==> src/rtl/uart_tx_serializer_pkg.sv <==
// Shared encodings for the UART transmit serializer: FSM states and line levels.
package uart_tx_pkg;

  typedef enum logic [2:0] {
    ST_IDLE   = 3'd0,
    ST_START  = 3'd1,
    ST_DATA   = 3'd2,
    ST_PARITY = 3'd3,
    ST_STOP   = 3'd4
  } state_e;

  localparam logic LINE_IDLE = 1'b1;
  localparam logic START_LVL = 1'b0;

endpackage

==> src/rtl/uart_tx_serializer_if.sv <==
// Host-side handshake and serial line of the UART transmit serializer.
interface uart_tx_serializer_if #(
  parameter int DATA_BITS = 8
) ();

  logic                 tx_start;
  logic [DATA_BITS-1:0] tx_data;
  logic                 parity_bit;
  logic                 load_data;
  logic                 tx;
  logic                 tx_busy;
  logic                 tx_done;

  modport master (
    output tx_start, tx_data, parity_bit,
    input  load_data, tx, tx_busy, tx_done
  );

  modport slave (
    input  tx_start, tx_data, parity_bit,
    output load_data, tx, tx_busy, tx_done
  );

endinterface

==> src/rtl/uart_tx_serializer_bit_timer.sv <==
// Counts baud_tick pulses modulo TICKS_PER_BIT and flags the last tick of each serial bit.
module uart_tx_bit_timer
  import uart_tx_pkg::*;
#(
  parameter int TICKS_PER_BIT = 16
) (
  input  logic clk,
  input  logic rst_n,
  input  logic i_baud_tick,
  input  logic i_clr,
  output logic o_bit_end
);

  localparam int CW = (TICKS_PER_BIT > 1) ? $clog2(TICKS_PER_BIT) : 1;

  logic [CW-1:0] r_tick_cnt;
  logic          w_last;

  assign w_last    = (r_tick_cnt == CW'(TICKS_PER_BIT - 1));
  assign o_bit_end = i_baud_tick & w_last;

  // Clear wins over a coincident tick so the accept cycle never counts.
  always_ff @(posedge clk or negedge rst_n) begin
    if (!rst_n) begin
      r_tick_cnt <= '0;
    end else if (i_clr) begin
      r_tick_cnt <= '0;
    end else if (i_baud_tick) begin
      r_tick_cnt <= w_last ? '0 : r_tick_cnt + 1'b1;
    end
  end

endmodule

==> src/rtl/uart_tx_serializer.sv <==
// UART frame serializer: start, LSB-first data, optional parity, stop bits on a registered tx.
// Parity slot is built only when UART_TX_PARITY_EN is defined (8E1); otherwise frames are 8N1.
module uart_tx_serializer
  import uart_tx_pkg::*;
#(
  parameter int DATA_BITS     = 8,
  parameter int TICKS_PER_BIT = 16,
  parameter int STOP_BITS     = 1
) (
  input  logic                  clk,
  input  logic                  rst_n,
  input  logic                  baud_tick,
  uart_tx_serializer_if.slave   bus
);

  localparam int BCW = $clog2(DATA_BITS) + 1;

  state_e               r_state;
  logic [DATA_BITS-1:0] r_shift;
  logic [BCW-1:0]       r_bit_cnt;
  logic                 r_tx;
  logic                 r_busy;
  logic                 r_done;
  logic [DATA_BITS-1:0] w_shift_nxt;
  logic                 w_accept;
  logic                 w_bit_end;
  logic                 w_last_data;
  logic                 w_last_stop;
`ifdef UART_TX_PARITY_EN
  logic                 r_parity;
`else
  logic                 w_unused_parity;
  assign w_unused_parity = bus.parity_bit;
`endif

  assign w_accept    = bus.tx_start & (r_state == ST_IDLE);
  assign w_shift_nxt = r_shift >> 1;
  assign w_last_data = (r_bit_cnt == BCW'(DATA_BITS - 1));
  assign w_last_stop = (r_bit_cnt == BCW'(STOP_BITS - 1));

  assign bus.load_data = w_accept;
  assign bus.tx        = r_tx;
  assign bus.tx_busy   = r_busy;
  assign bus.tx_done   = r_done;

  uart_tx_bit_timer #(
    .TICKS_PER_BIT (TICKS_PER_BIT)
  ) u_bit_timer (
    .clk         (clk),
    .rst_n       (rst_n),
    .i_baud_tick (baud_tick),
    .i_clr       (w_accept),
    .o_bit_end   (w_bit_end)
  );

  // r_bit_cnt indexes data bits in DATA and stop bits in STOP.
  always_ff @(posedge clk or negedge rst_n) begin
    if (!rst_n) begin
      r_state   <= ST_IDLE;
      r_shift   <= '0;
      r_bit_cnt <= '0;
      r_tx      <= LINE_IDLE;
      r_busy    <= 1'b0;
      r_done    <= 1'b0;
`ifdef UART_TX_PARITY_EN
      r_parity  <= 1'b0;
`endif
    end else begin
      r_done <= 1'b0;
      case (r_state)
        ST_IDLE: begin
          if (w_accept) begin
            r_state   <= ST_START;
            r_shift   <= bus.tx_data;
            r_bit_cnt <= '0;
            r_tx      <= START_LVL;
            r_busy    <= 1'b1;
`ifdef UART_TX_PARITY_EN
            r_parity  <= bus.parity_bit;
`endif
          end
        end
        ST_START: begin
          if (w_bit_end) begin
            r_state <= ST_DATA;
            r_tx    <= r_shift[0];
          end
        end
        ST_DATA: begin
          if (w_bit_end) begin
            r_shift <= w_shift_nxt;
            if (w_last_data) begin
              r_bit_cnt <= '0;
`ifdef UART_TX_PARITY_EN
              r_state   <= ST_PARITY;
              r_tx      <= r_parity;
`else
              r_state   <= ST_STOP;
              r_tx      <= LINE_IDLE;
`endif
            end else begin
              r_bit_cnt <= r_bit_cnt + 1'b1;
              r_tx      <= w_shift_nxt[0];
            end
          end
        end
        ST_PARITY: begin
          if (w_bit_end) begin
            r_state <= ST_STOP;
            r_tx    <= LINE_IDLE;
          end
        end
        ST_STOP: begin
          if (w_bit_end) begin
            if (w_last_stop) begin
              r_state   <= ST_IDLE;
              r_bit_cnt <= '0;
              r_busy    <= 1'b0;
              r_done    <= 1'b1;
            end else begin
              r_bit_cnt <= r_bit_cnt + 1'b1;
            end
          end
        end
        default: begin
          r_state <= ST_IDLE;
          r_tx    <= LINE_IDLE;
          r_busy  <= 1'b0;
        end
      endcase
    end
  end

endmodule
==> src/flat_wrapper.sv <==
// flat-port wrapper written by rule: the top's interface ports become plain ports
module uart_tx_serializer_flat import uart_tx_pkg::*;
#(
  parameter int DATA_BITS     = 8,
  parameter int TICKS_PER_BIT = 16,
  parameter int STOP_BITS     = 1
)
  (clk, rst_n, baud_tick, bus_tx_start, bus_tx_data, bus_parity_bit, bus_load_data, bus_tx, bus_tx_busy, bus_tx_done);
  uart_tx_serializer_if #(.DATA_BITS(DATA_BITS)) bus_i ();
  input  logic clk;
  input  logic rst_n;
  input  logic baud_tick;
  input wire logic [$bits(bus_i.tx_start)-1:0] bus_tx_start;
  input wire logic [$bits(bus_i.tx_data)-1:0] bus_tx_data;
  input wire logic [$bits(bus_i.parity_bit)-1:0] bus_parity_bit;
  output wire logic [$bits(bus_i.load_data)-1:0] bus_load_data;
  output wire logic [$bits(bus_i.tx)-1:0] bus_tx;
  output wire logic [$bits(bus_i.tx_busy)-1:0] bus_tx_busy;
  output wire logic [$bits(bus_i.tx_done)-1:0] bus_tx_done;
  assign bus_i.tx_start = bus_tx_start;
  assign bus_i.tx_data = bus_tx_data;
  assign bus_i.parity_bit = bus_parity_bit;
  assign bus_load_data = bus_i.load_data;
  assign bus_tx = bus_i.tx;
  assign bus_tx_busy = bus_i.tx_busy;
  assign bus_tx_done = bus_i.tx_done;
  uart_tx_serializer #(.DATA_BITS(DATA_BITS), .TICKS_PER_BIT(TICKS_PER_BIT), .STOP_BITS(STOP_BITS)) u_core (.clk(clk), .rst_n(rst_n), .baud_tick(baud_tick), .bus(bus_i));
endmodule
==> config.mk <==
export PLATFORM = ihp-sg13g2
export DESIGN_NAME = uart_tx_serializer_flat
export DESIGN_NICKNAME = d
export VERILOG_FILES = /design/src/rtl/uart_tx_serializer_pkg.sv /design/src/rtl/uart_tx_serializer_if.sv /design/src/rtl/uart_tx_serializer_bit_timer.sv /design/src/rtl/uart_tx_serializer.sv /design/src/flat_wrapper.sv
export SDC_FILE = /design/constraint.sdc
export NUM_CORES = 1
export LEC_CHECK = 0
export BUFFER_PORTS_ARGS = -buffer_cell sg13g2_buf_4
export CORE_AREA = 18 18 81 84
export CTS_CLUSTER_DIAMETER = 40
export CTS_CLUSTER_SIZE = 6
export DETAILED_ROUTE_END_ITERATION = 10
export DIE_AREA = 0 0 99 102
export PLACE_DENSITY = 0.79
export RECOVER_POWER = 50
export SLEW_MARGIN = 30
export SYNTH_ARGS = -nofsm -noshare
export SYNTH_HDL_FRONTEND = slang
export SYNTH_SLANG_ARGS = --single-unit
export TNS_END_PERCENT = 10
==> constraint.sdc <==
create_clock -name clk -period 1.15 [get_ports clk]
set_input_delay 0.0575 -clock clk [delete_from_list [all_inputs] [get_ports clk]]
set_output_delay 0.0575 -clock clk [all_outputs]
set_load 0.01 [all_outputs]
## After elaboration in Yosys (flattened, before gate mapping)

Cells that the tools add are included.

| operators by class | value |
|---|---|
| $add $sub $neg | 2 |
| eq/ne operators | 13 |
| bitwise logic cells | 4 |
| reductions and logical operators | 11 |
| muxes and demuxes | 33 |

Operator list:

| kind | number |
|---|---|
| 4-bit 2-to-1 mux | 8 |
| 3-bit 2-to-1 mux | 7 |
| 8-bit 2-to-1 mux | 2 |
| 8-bit case mux with 2 select lines | 1 |
| 3-bit case mux with 5 select lines | 1 |
| 4-bit case mux with 3 select lines | 1 |
| 1-bit 2-to-1 mux | 11 |
| 2-bit inequality test, second input constant | 5 |
| 4-bit by 1-bit adder with 4-bit output, second input constant | 2 |
| 4-bit AND reduction | 2 |
| 7-bit AND reduction | 1 |
| 3-bit by 2-bit == test with 1-bit output, second input constant | 2 |
| 1-bit case mux with 5 select lines | 1 |
| 5-bit AND reduction | 1 |
| 4-bit by 3-bit == test with 1-bit output, second input constant | 1 |
| 4-bit == test, second input constant | 1 |
| 4-bit zero test | 1 |
| 2-bit by 1-bit inequality test with 1-bit output, second input constant | 2 |
| 2-bit nonzero test | 2 |
| 3-bit by 1-bit == test with 1-bit output, second input constant | 1 |
| 3-bit == test, second input constant | 1 |
| 3-bit zero test | 1 |
| 1-bit case mux with 3 select lines | 1 |
| 3-bit AND reduction | 1 |
| 4 further kinds | 6 |

| storage, ports and cells | value |
|---|---|
| bits in registers | 22 |
| input port bits | 13 |
| logic and storage cells | 70 |
| output and inout port bits | 4 |

## Logic depth before layout (Yosys ltp)

Gate-level depths: netlist of run 1.

| depth | value |
|---|---|
| depth in word-level cells | 4 |
| depth in mapped cells | 6 |
| depth with buffers taken out | 5 |

## By module

From an unflattened synthesis of run 1, not the netlist that was laid out.

| second synthesis, totals | value |
|---|---|
| cells, all modules | 119 |
| area, all modules | 2202.6 um2 |

By module, submodules not included:

| module | area an instance (um2) | times used | sequential area each (um2) | cells an instance |
|---|---|---|---|---|
| uart_tx_serializer | 1877.8 | 1 | 881.8 | 102 |
| uart_tx_bit_timer | 324.8 | 1 | 196.0 | 17 |

## Worst setup path before layout of run 1

Ideal clock, no wire load.

| timing | value |
|---|---|
| kind | flip-flop to flip-flop |
| from | reg u_core.r_state[1] |
| to | reg u_core.r_shift[1] |
| path buffers | 1 |
| period minus slack after synthesis | 1.051 ns |
| data arrival time | 0.933 ns |
| path slack | 0.099 ns |
| library setup time | 0.118 ns |
| stages on the path, launching flop included | 7 |
| required time | 1.032 ns |
| cell sequence | dfrbpq_1 buf_16 nor2_2 nand3_1 inv_4 a21oi_2 mux2_1 |

| on the way | value |
|---|---|
| word-level cells in the longest chain between the ends | 4 |
| elaborated cells between the ends (all ways) | 8 |
| those cells by class | eq/ne (3); mux (1); bitwise (1); reduce/logical (3) |

RTL lines:

| element | line | source |
|---|---|---|
| from (decl) | uart_tx_serializer.sv:18 | `state_e r_state;` |
| from (signal assigned) | uart_tx_serializer.sv:59 | `r_state <= ST_IDLE;` |
| from (signal assigned) | uart_tx_serializer.sv:73 | `r_state <= ST_START;` |
| from (signal assigned) | uart_tx_serializer.sv:85 | `r_state <= ST_DATA;` |
| 3-bit zero test | uart_tx_serializer.sv:36 | `assign w_accept = bus.tx_start & (r_state == ST_IDLE);` |
| 1-bit AND | uart_tx_serializer.sv:36 |  |
| net bus_load_data | flat_wrapper.sv:16 | `output wire logic [$bits(bus_i.load_data)-1:0] bus_load_data;` |
| 2-bit inequality test (no line) | n/a |  |
| 3-bit AND reduction (no line) | n/a |  |
| to (signal assigned) | uart_tx_serializer.sv:74 | `r_shift <= bus.tx_data;` |
| to (signal assigned) | uart_tx_serializer.sv:91 | `r_shift <= w_shift_nxt;` |
| to (decl) | uart_tx_serializer.sv:19 | `logic [DATA_BITS-1:0] r_shift;` |

The timed path passes the listed nets, and every way through them passes these cells.
A chain may end at the register's enable or synchronous reset.

## Worst setup path in the final report of run 1

| timing | value |
|---|---|
| from | reg u_core.u_bit_timer.r_tick_cnt[0] |
| to | reg u_core.r_bit_cnt[0] |

| on the way | value |
|---|---|
| word-level cells in the longest chain between the ends | 4 |
| elaborated cells between the ends (all ways) | 5 |
| those cells by class | eq/ne (3); bitwise (1); reduce/logical (1) |

RTL lines:

| element | line | source |
|---|---|---|
| from (decl) | uart_tx_serializer_bit_timer.sv:16 | `logic [CW-1:0] r_tick_cnt;` |
| from (signal assigned) | uart_tx_serializer_bit_timer.sv:29 | `r_tick_cnt <= w_last ? '0 : r_tick_cnt + 1'b1;` |
| 4-bit == test (*) | uart_tx_serializer_bit_timer.sv:19 | `assign w_last = (r_tick_cnt == CW'(TICKS_PER_BIT - 1));` |
| 1-bit AND (*) | uart_tx_serializer_bit_timer.sv:20 | `assign o_bit_end = i_baud_tick & w_last;` |
| 2-bit inequality test (no line) | n/a |  |
| 4-bit AND reduction (no line) (*) | n/a |  |
| to (signal assigned) | uart_tx_serializer.sv:102 | `r_bit_cnt <= r_bit_cnt + 1'b1;` |
| to (signal assigned) | uart_tx_serializer.sv:121 | `r_bit_cnt <= r_bit_cnt + 1'b1;` |
| to (decl) | uart_tx_serializer.sv:20 | `logic [BCW-1:0] r_bit_cnt;` |

Every way passes the cells marked *; elsewhere a longest branch is shown, timed or not.

==> metrics.cfg, run 1 <==
[clocking]
cts.path.max_buffers = 2
clkLatencyLatePin_ns = 0.20
cts-htree-levels = 2
cts_setup_buffers = 0
clk_pin_slew_ns = 0.07
numCtsBuffers = 5
cts_root_buf = buf_2
cts_tree = built
clock_sinks = 22

[synth]
ys_seq_area_frac = 0.494
synth.mux.area_fraction = 0.116
synth_area_sq_um = 2180
synth_compound_area_frac = 0.102
syn_inst = 116
synth_simple_gate_area_frac = 0.159
synth.distinct_cells = 27
synth_warnings = 1
synth_common_cells = dfrbpq_1 (22), mux2_1 (14), o21ai_1 (11)
yosysMostFrequentCell = dfrbpq_1
synth-seq-cells = 22
synth_area_leaders = dfrbpq_1 (49%), mux2_1 (12%), o21ai_1 (4.6%)
ys.flop_type = dfrbpq_1
synth_comb_area_leader = simple AND/OR/NAND/NOR gates
synth_top_area_share = 0.494
syn_avg_cell_area_sq_um = 18.8
syn-num-nets = 129
yosysTopAreaCell = dfrbpq_1
synthXorXnorAreaFrac = 0.0399

[worst_setup_path]
critical_path_class = flip-flop to flip-flop
cp.required_ns = 1.24
cp_max_fo = 5
cp-start-kind = flip-flop
critPathArrivalTime_ns = 1.15
end_kind = flip-flop

[global_route]
antenna_found_initial = 0
grt_overflow = 0
grt_pass1_vias = 941
grt_pass1_wl_um = 5760
grt.total_usage = 0.0526
grt_max_degree = 9

[route]
avgViaCountPerCell = 6.27
metal3WireLength_um = 1400
wl_metal2_um = 1740
ant_nets = 0
drt-total-wl_um = 3280
first_iter_violations = 95
drc = 0
wire_per_inst_um = 22.5
dr_wl_metal4_um = 136
firstDrtPassIters = 4
vias = 916

[timing]
drv_fanout = 0
drv_slew = 0
tightest_slew_ns = 0.239
tns_ns = 0
fin_crit_sh = 0.924
max_freq_ghz = 0.941
min_period_ns = 1.06
finClkSkew_ns = 0.00578
setup_viol = 0
rsz0062_at_grt = false
max_slew_margin = 0.905
worst_hold_slack_ns = 0.0500
hold_violations = 0
fin_ws_ns = 0.0870

[floorplan]
coreArea_sq_um = 4010
fp-row-count = 17
dieArea_sq_um = 10100
start_util = 0.544
die_h_um = 102
io_pins = 17
nWellTaps = 0
die_w_um = 99

[placed_design]
hpwl_um = 2490
place_ws_ns = 0.113
dpl-instance-area_sq_um = 2370
dpl.cell_count = 139
portBuffers = 15
place.gp.congestion = 0.478

[power]
p_leak_nw = 109
power_density_nw_per_um2 = 943
ir_drop_v = 0.00760
p_total_mw = 2.27

[cells_and_area]
diodes = 0
final_cells = 146
final_util = 0.601
fin_nets = 159
drive_gt1_frac = 0.171
area_growth_pct = 10.5
final_area_sq_um = 2410

[status]
status = completed

[job]
cap_viol_max_count = 0

[min_path]
hold_class = primary input to flip-flop

-- path summary, 6_finish.rpt --
| path | start | slack, ns | depth (start not counted) | to |
|---|---|---|---|---|
| max in group asynchronous | rst_n | 0.65 | 3 | u_core.u_bit_timer.r_tick_cnt[3] |
| min in group asynchronous | rst_n | 0.16 | 1 | u_core.r_shift[4] |
| max reg2reg | u_core.u_bit_timer.r_tick_cnt[0] | 0.09 | 4 | u_core.r_bit_cnt[0] |
| min reg2reg | u_core.bus.tx_busy | 0.32 | 2 | u_core.bus.tx_busy |
| max | u_core.u_bit_timer.r_tick_cnt[0] | 0.09 | 4 | u_core.r_bit_cnt[0] |
| min | baud_tick | 0.05 | 3 | u_core.u_bit_timer.r_tick_cnt[0] |
-- cells by family after synthesis --
kind of cell | count (synthesis)
AND/OR/NAND/NOR | 37
XOR/XNOR | 6
buffers and inverters | 15
flip-flops | 22
multiplexers | 14
AO/OA/AOI/OAI | 22
-- per-layer routing --
metal / track usage / part of all wire / vias to the layer above
Metal1: - / - / 485
Metal2: 0.140 / 0.53 / 405
Metal3: 0.0769 / 0.43 / 26
Metal4: 0 / 0.041 / 0
Metal5: 0 / 0 / -
-- what timing repair did --
| action | CTS | global route |
|---|---|---|
| hold endpoints to repair | 0 | 0 |
| resized for setup | 0 | 1 |
| hold buffers | 0 | 0 |
| setup endpoints to repair | 0 | 1 |
-- critical path, stage by stage (launching register included) --
cell and delay [ns]:
dfrbpq_1 0.23, and4_1 0.24, nand4_1 0.23, a22oi_1 0.14, a21o_1 0.12
-- area by class of cell --
cell class	count	area, sq um
inverter	11	70.8
multi-input combinational	79	911
timing repair buffer	27	292
sequential	22	1080
fill	231	1600
clock inverter	2	10.9
clock buffer	5	45.4
-- state kept, by name (all words and copies together), names as in the netlist --
register	flops
u_core.bus.tx	1
u_core.bus.tx_busy	1
u_core.r_bit_cnt	4
u_core.u_bit_timer.r_tick_cnt	4
u_core.bus.tx_done	1
u_core.r_shift	8
u_core.r_state	3
-- where the power goes --
part	internal (mW)	switching (mW)	total (mW)
Clock	0.0922	0.160	0.252
Combinational	0.267	0.235	0.502
Sequential	1.39	0.126	1.52
Total	1.75	0.521	2.27
-- cell usage in the layout, fill, tap and decap left out, drive strengths merged --
cell	instances
a21o	2
inv	13
a21oi	5
a22oi	3
nand3	6
and2	2
o21ai	11
and4	2
dfrbpq	22
or2	1
nand4	2
nor4	2
mux2	14
nor3	4
a221oi	1
or4	2
nor2	9
buf	32
and3	1
nand2	6
xnor2	3
xor2	3
(Power assumes the default switching activity.)
==> run 2, diff against run 1 <==
CORE_AREA = not set   (was 18 18 81 84)
CORE_UTILIZATION = 57   (was not set)
DIE_AREA = not set   (was 0 0 99 102)
PLACE_DENSITY = 0.81   (was 0.79)
SYNTH_HIERARCHICAL = 1   (was not set)
==> run 2 against run 1 <==
Effect of this change:
- wire length increased by 1.1%
- worst setup slack got worse by 0.064 ns
- sequential share of layout area fell by 1.4 points
- largest cell class unchanged
- clock skew up 0.0013 ns
- core utilization increased by 6.7 points
- fmax decreased by 5.7%
- critical path type unchanged
- synthesized cell count increased by 2.6%
- cell area up 3.0%
==> metrics.cfg, run 2 <==
[status]
status = completed

[placed_design]
place_ws_ns = 0.0461
hpwl_um = 2540
portBuffers = 15
dpl-instance-area_sq_um = 2410
place.gp.congestion = 0.459
dpl.cell_count = 144

[power]
comb_power_share = 0.243
switchingPower_mw = 0.572
p_total_mw = 2.41
p_seq_frac = 0.650
power_density_nw_per_um2 = 969
p_leak_nw = 90.9
ir_drop_v = 0.00903
p_clk_frac = 0.108
internal_power_mw = 1.83
p_sw_frac = 0.238

[cells_and_area]
final_cells = 152
diodes = 0
fillCellCount = 189
area_growth_pct = 12.7
largest_registers = u_core/r_shift x8, u_core/r_bit_cnt x4, u_core/u_bit_timer/r_tick_cnt x4
top_register = u_core/r_shift
largest_reg_flops = 8
layout_commonest_cell = dfrbpq_1
drive_gt1_frac = 0.204
layout.cells.most_common_list = dfrbpq_1 (22), buf_4 (15), mux2_1 (15)
fin_nets = 165
final_area_sq_um = 2480

[synth]
ys_seq_area_frac = 0.489
synth_area_leaders = dfrbpq_1 (49%), mux2_1 (12%), buf_16 (4.1%)
synth.distinct_cells = 29
syn-num-nets = 132
synth-seq-cells = 22
syn_avg_cell_area_sq_um = 18.5
ys.flop_type = dfrbpq_1
synth_top_area_share = 0.489
yosysTopAreaCell = dfrbpq_1
synth_area_sq_um = 2200
yosysMostFrequentCell = dfrbpq_1
syn_inst = 119
synth_common_cells = dfrbpq_1 (22), mux2_1 (15), nor2_1 (10)
synth_warnings = 5

[floorplan]
start_util = 0.593
nWellTaps = 0
io_pins = 17
coreArea_sq_um = 3720
die_w_um = 97.2
dieArea_sq_um = 9440
fp-row-count = 16
die_h_um = 97.2

[timing]
max_freq_ghz = 0.887
drv_fanout = 0
setup_viol = 0
rsz0062_at_grt = true
tightest_slew_ns = 0.233
finClkSkew_ns = 0.00705
worst_hold_slack_ns = 0.0473
hold_violations = 0
fin_ws_ns = 0.0230
drv_slew = 0
fin_crit_sh = 0.980
min_period_ns = 1.13
max_slew_margin = 0.907

[clocking]
cts-htree-levels = 2
cts_tree = built
clkLatencyLatePin_ns = 0.20
cts_hold_buf = 0
numCtsBuffers = 5
clk_pin_slew_ns = 0.06
cts.path.max_buffers = 2
clock_sinks = 22
cts_root_buf = buf_2

[worst_setup_path]
critical_path_class = flip-flop to flip-flop
cp_max_fo = 5
critPathArrivalTime_ns = 1.21
end_kind = flip-flop
cp.required_ns = 1.23
cp-start-kind = flip-flop

[global_route]
antenna_found_initial = 0
grtUsagemetal2 = 0.154
grt_max_degree = 9
grt_overflow = 0
grt_use_metal3 = 0.0746
grt_pass1_vias = 915
grt.total_usage = 0.0543
top_usage_layer = Metal2
grt_pass1_wl_um = 5450
use_metal4 = 0

[route]
wire_per_inst_um = 21.8
drc = 0
ant_nets = 0
vias = 910
first_iter_violations = 86
avgViaCountPerCell = 5.99
drt-total-wl_um = 3320
firstDrtPassIters = 4

[job]
cap_viol_max_count = 0

[min_path]
hold_class = primary input to flip-flop

-- run 2: final timing paths --
kind	cells after the start	endpoint	slack, ns	from
worst max-delay path	7	u_core/r_shift[4]	0.02	u_core/u_bit_timer/r_tick_cnt[1]
worst min-delay path	3	u_core/r_shift[7]	0.05	bus_tx_data[7]
worst max register to register	7	u_core/r_shift[4]	0.02	u_core/u_bit_timer/r_tick_cnt[1]
worst min register to register	2	u_core/r_shift[7]	0.31	u_core/r_shift[7]
max in group asynchronous	2	u_core/r_shift[1]	0.67	rst_n
min in group asynchronous	1	u_core/r_shift[2]	0.18	rst_n
-- run 2: power groups by stage --
stage               Combinational (mW)  Clock, mW  Sequential (mW)
floorplan                        0.486          0             1.54
global placement                 0.558          0             1.57
detailed placement               0.571          0             1.59
CTS                              0.580      0.269             1.56
global route                     0.651      0.303             1.59
finish                           0.584      0.259             1.56
-- run 2: worst max-delay path, cell delays in order, from the launching register on --
cell and delay, ns:
dfrbpq_1 0.20, nand3_1 0.12, nor2_2 0.13, mux2_1 0.12
nand2b_1 0.07, nand2b_1 0.12, buf_2 0.12, mux2_1 0.14
-- run 2: what timing repair did --
item / 4_1_cts / 5_1_grt
endpoints found under the setup margin: 0 / 12
setup buffers: 0 / 1
gates resized for setup: 0 / 3
-- run 2: kinds of logic (layout without fill, tap and decap cells) --
logic type	after synthesis	after routing	share of synthesized area
buffers and inverters	11	44	0.0750
and+or+nand+nor	48	48	0.199
muxes	15	15	0.124
xor gates and xnor gates	4	4	0.0264
AOI/OAI and AO/OA	19	19	0.0865
DFF	22	22	0.489
-- run 2: through the flow --
stage | utilization | setup TNS, ns
3_5_place_dp | 0.650 | 0
2_1_floorplan | - | 0
6_report | 0.668 | 0
3_3_place_gp | 0.650 | 0
4_1_cts | 0.665 | 0
5_1_grt | 0.668 | -0.299
-- run 2: layout make-up --
cell class	count	area, sq um	share of cell area
repair buffers	30	330	0.133
flip-flops and latches	22	1080	0.434
inverters	7	50.8	0.0205
multi-input cells	86	967	0.390
clock inverters	2	10.9	0.00439
clock buffers	5	45.4	0.0183
-- run 2: routing by layer --
metal | routed length (um) | vias to the layer above
Metal1 | - | 493
Metal2 | 1900 | 401
Metal3 | 1340 | 16
Metal4 | 78 | 0
Metal5 | 0 | -
==> run 3, diff against run 2 <==
ABC_CLOCK_PERIOD_IN_PS = 1200   (was not set)
clock period = 1.2 ns   (was 1.15 ns; I/O delays follow)
==> run 3 against run 2 <==
Effect of this change:
- worst hold slack improved by 0.0046 ns
- core utilization rose by 0.59 points
- sequential power down 3%
- power decreased by 3.3%
- largest power group unchanged
- highest routed layer unchanged
==> metrics.cfg, run 3 (same netlist as run 2, synthesis figures left out) <==
[status]
status = completed

[worst_setup_path]
cp_top_family = simple AND/OR/NAND/NOR gates
path_buf_inv = 1
cp_max_fo = 5
cp-start-kind = flip-flop
slowest_stage = dfrbpq_2
critical_path_class = flip-flop to flip-flop
end_kind = flip-flop
cp.required_ns = 1.30
critPathArrivalTime_ns = 1.26
crit_path_start = u_core/u_bit_timer/r_tick_cnt[0]
cp_cell_sequence = nand3_1 -> nor2_2 -> nand2b_1 -> a21oi_2 -> o21ai_1 -> buf_1 -> mux2_1 -> nand2_2
r2r-start = u_core/u_bit_timer/r_tick_cnt[0]
critical-path-max-stage-delay_ns = 0.21

[timing]
min_period_ns = 1.16
fin_ws_ns = 0.0379
tns_ns = 0
tightest_slew_ns = 0.240
max_slew_margin = 0.904
finClkSkew_ns = 0.0117
hold_violations = 0
drv_slew = 0
drv_fanout = 0
rsz0062_at_grt = true
fin_crit_sh = 0.968
setup_viol = 0
worst_hold_slack_ns = 0.0519
max_freq_ghz = 0.861

[clocking]
cts-htree-levels = 2
cts.path.max_buffers = 2
cts_tree = built
numCtsBuffers = 5
clock_sinks = 22
cts_hold_buf = 0
clkLatencyLatePin_ns = 0.20
clk_pin_slew_ns = 0.07
cts_root_buf = buf_2

[placed_design]
place_ws_ns = -0.0113
dpl-instance-area_sq_um = 2420
portBuffers = 15
place.gp.congestion = 0.459
hpwl_um = 2590
dpl.cell_count = 145

[cells_and_area]
layout_commonest_cell = dfrbpq_1
final_util = 0.674
area_growth_pct = 13.7
final_area_sq_um = 2500
layout.cells.most_common_list = dfrbpq_1 (20), buf_1 (16), buf_4 (15), mux2_1 (15)
diodes = 0
final_cells = 154
largest_registers = u_core/r_shift x8, u_core/r_bit_cnt x4, u_core/u_bit_timer/r_tick_cnt x4
top_register = u_core/r_shift
largest_reg_flops = 8
drive_gt1_frac = 0.214
fin_nets = 167

[power]
p_leak_nw = 92.0
power_density_nw_per_um2 = 929
ir_drop_v = 0.00763
p_total_mw = 2.33

[floorplan]
die_w_um = 97.2
fp-row-count = 16
nWellTaps = 0
io_pins = 17
start_util = 0.593
die_h_um = 97.2
dieArea_sq_um = 9440
coreArea_sq_um = 3720

[route]
avgViaCountPerCell = 6.04
drc = 0
drt-total-wl_um = 3410
vias = 930
ant_nets = 0
wire_per_inst_um = 22.1
firstDrtPassIters = 4
first_iter_violations = 70

[global_route]
grt_overflow = 0
grt_pass1_vias = 893
grt.total_usage = 0.0537
grt_pass1_wl_um = 5390
grt_max_degree = 9
antenna_found_initial = 0

[min_path]
hold_class = primary input to flip-flop
min_from = baud_tick

[job]
cap_viol_max_count = 0

==> run 3: what timing repair did <==
item                                    4_1_cts  5_1_grt
setup buffers                                 0        2
endpoints found under the setup margin        7       12
gates resized for setup                       2        5
gates cloned                                  0        0
pin swaps                                     0        4
==> run 3: where the power goes <==
group / switching (mW) / internal [mW]
Sequential: 0.140 / 1.37
Combinational: 0.262 / 0.308
Clock: 0.160 / 0.0886
==> run 3: final cells by class <==
cell class | instances | area [sq um]
Clock buffer | 5 | 45.4
Sequential cell | 22 | 1080
Clock inverter | 2 | 10.9
Inverter | 7 | 52.6
Timing Repair Buffer | 32 | 343
Multi-Input combinational cell | 86 | 971
Fill cell | 177 | 1210
==> run 3: worst reg2reg max path, delay by kind of cell (launching register included) <==
kind	cells	stage delay, ns
AOI/OAI and AO/OA	2	0.21
buffers and inverters	1	0.11
DFF	1	0.21
muxes	1	0.14
and+or+nand+nor	4	0.40
==> run 3: path summary, 6_finish.rpt <==
check,slack [ns],depth (start not counted),to
max reg2reg,0.04,8,u_core/r_bit_cnt[2]
max,0.04,8,u_core/r_bit_cnt[2]
min reg2reg,0.31,2,u_core/bus.tx_busy
min,0.05,3,u_core/u_bit_timer/r_tick_cnt[0]
max in group asynchronous,0.74,2,u_core/bus.tx_busy
min in group asynchronous,0.16,1,u_core/r_shift[5]
==> run 3: metal layers <==
layer	routed length, um	share of wire	GRT usage	up-vias
Metal1	-	-	-	496
Metal2	1960	0.57	0.141	417
Metal3	1390	0.41	0.0816	17
Metal4	60	0.018	0	0
Metal5	0	0	0	-
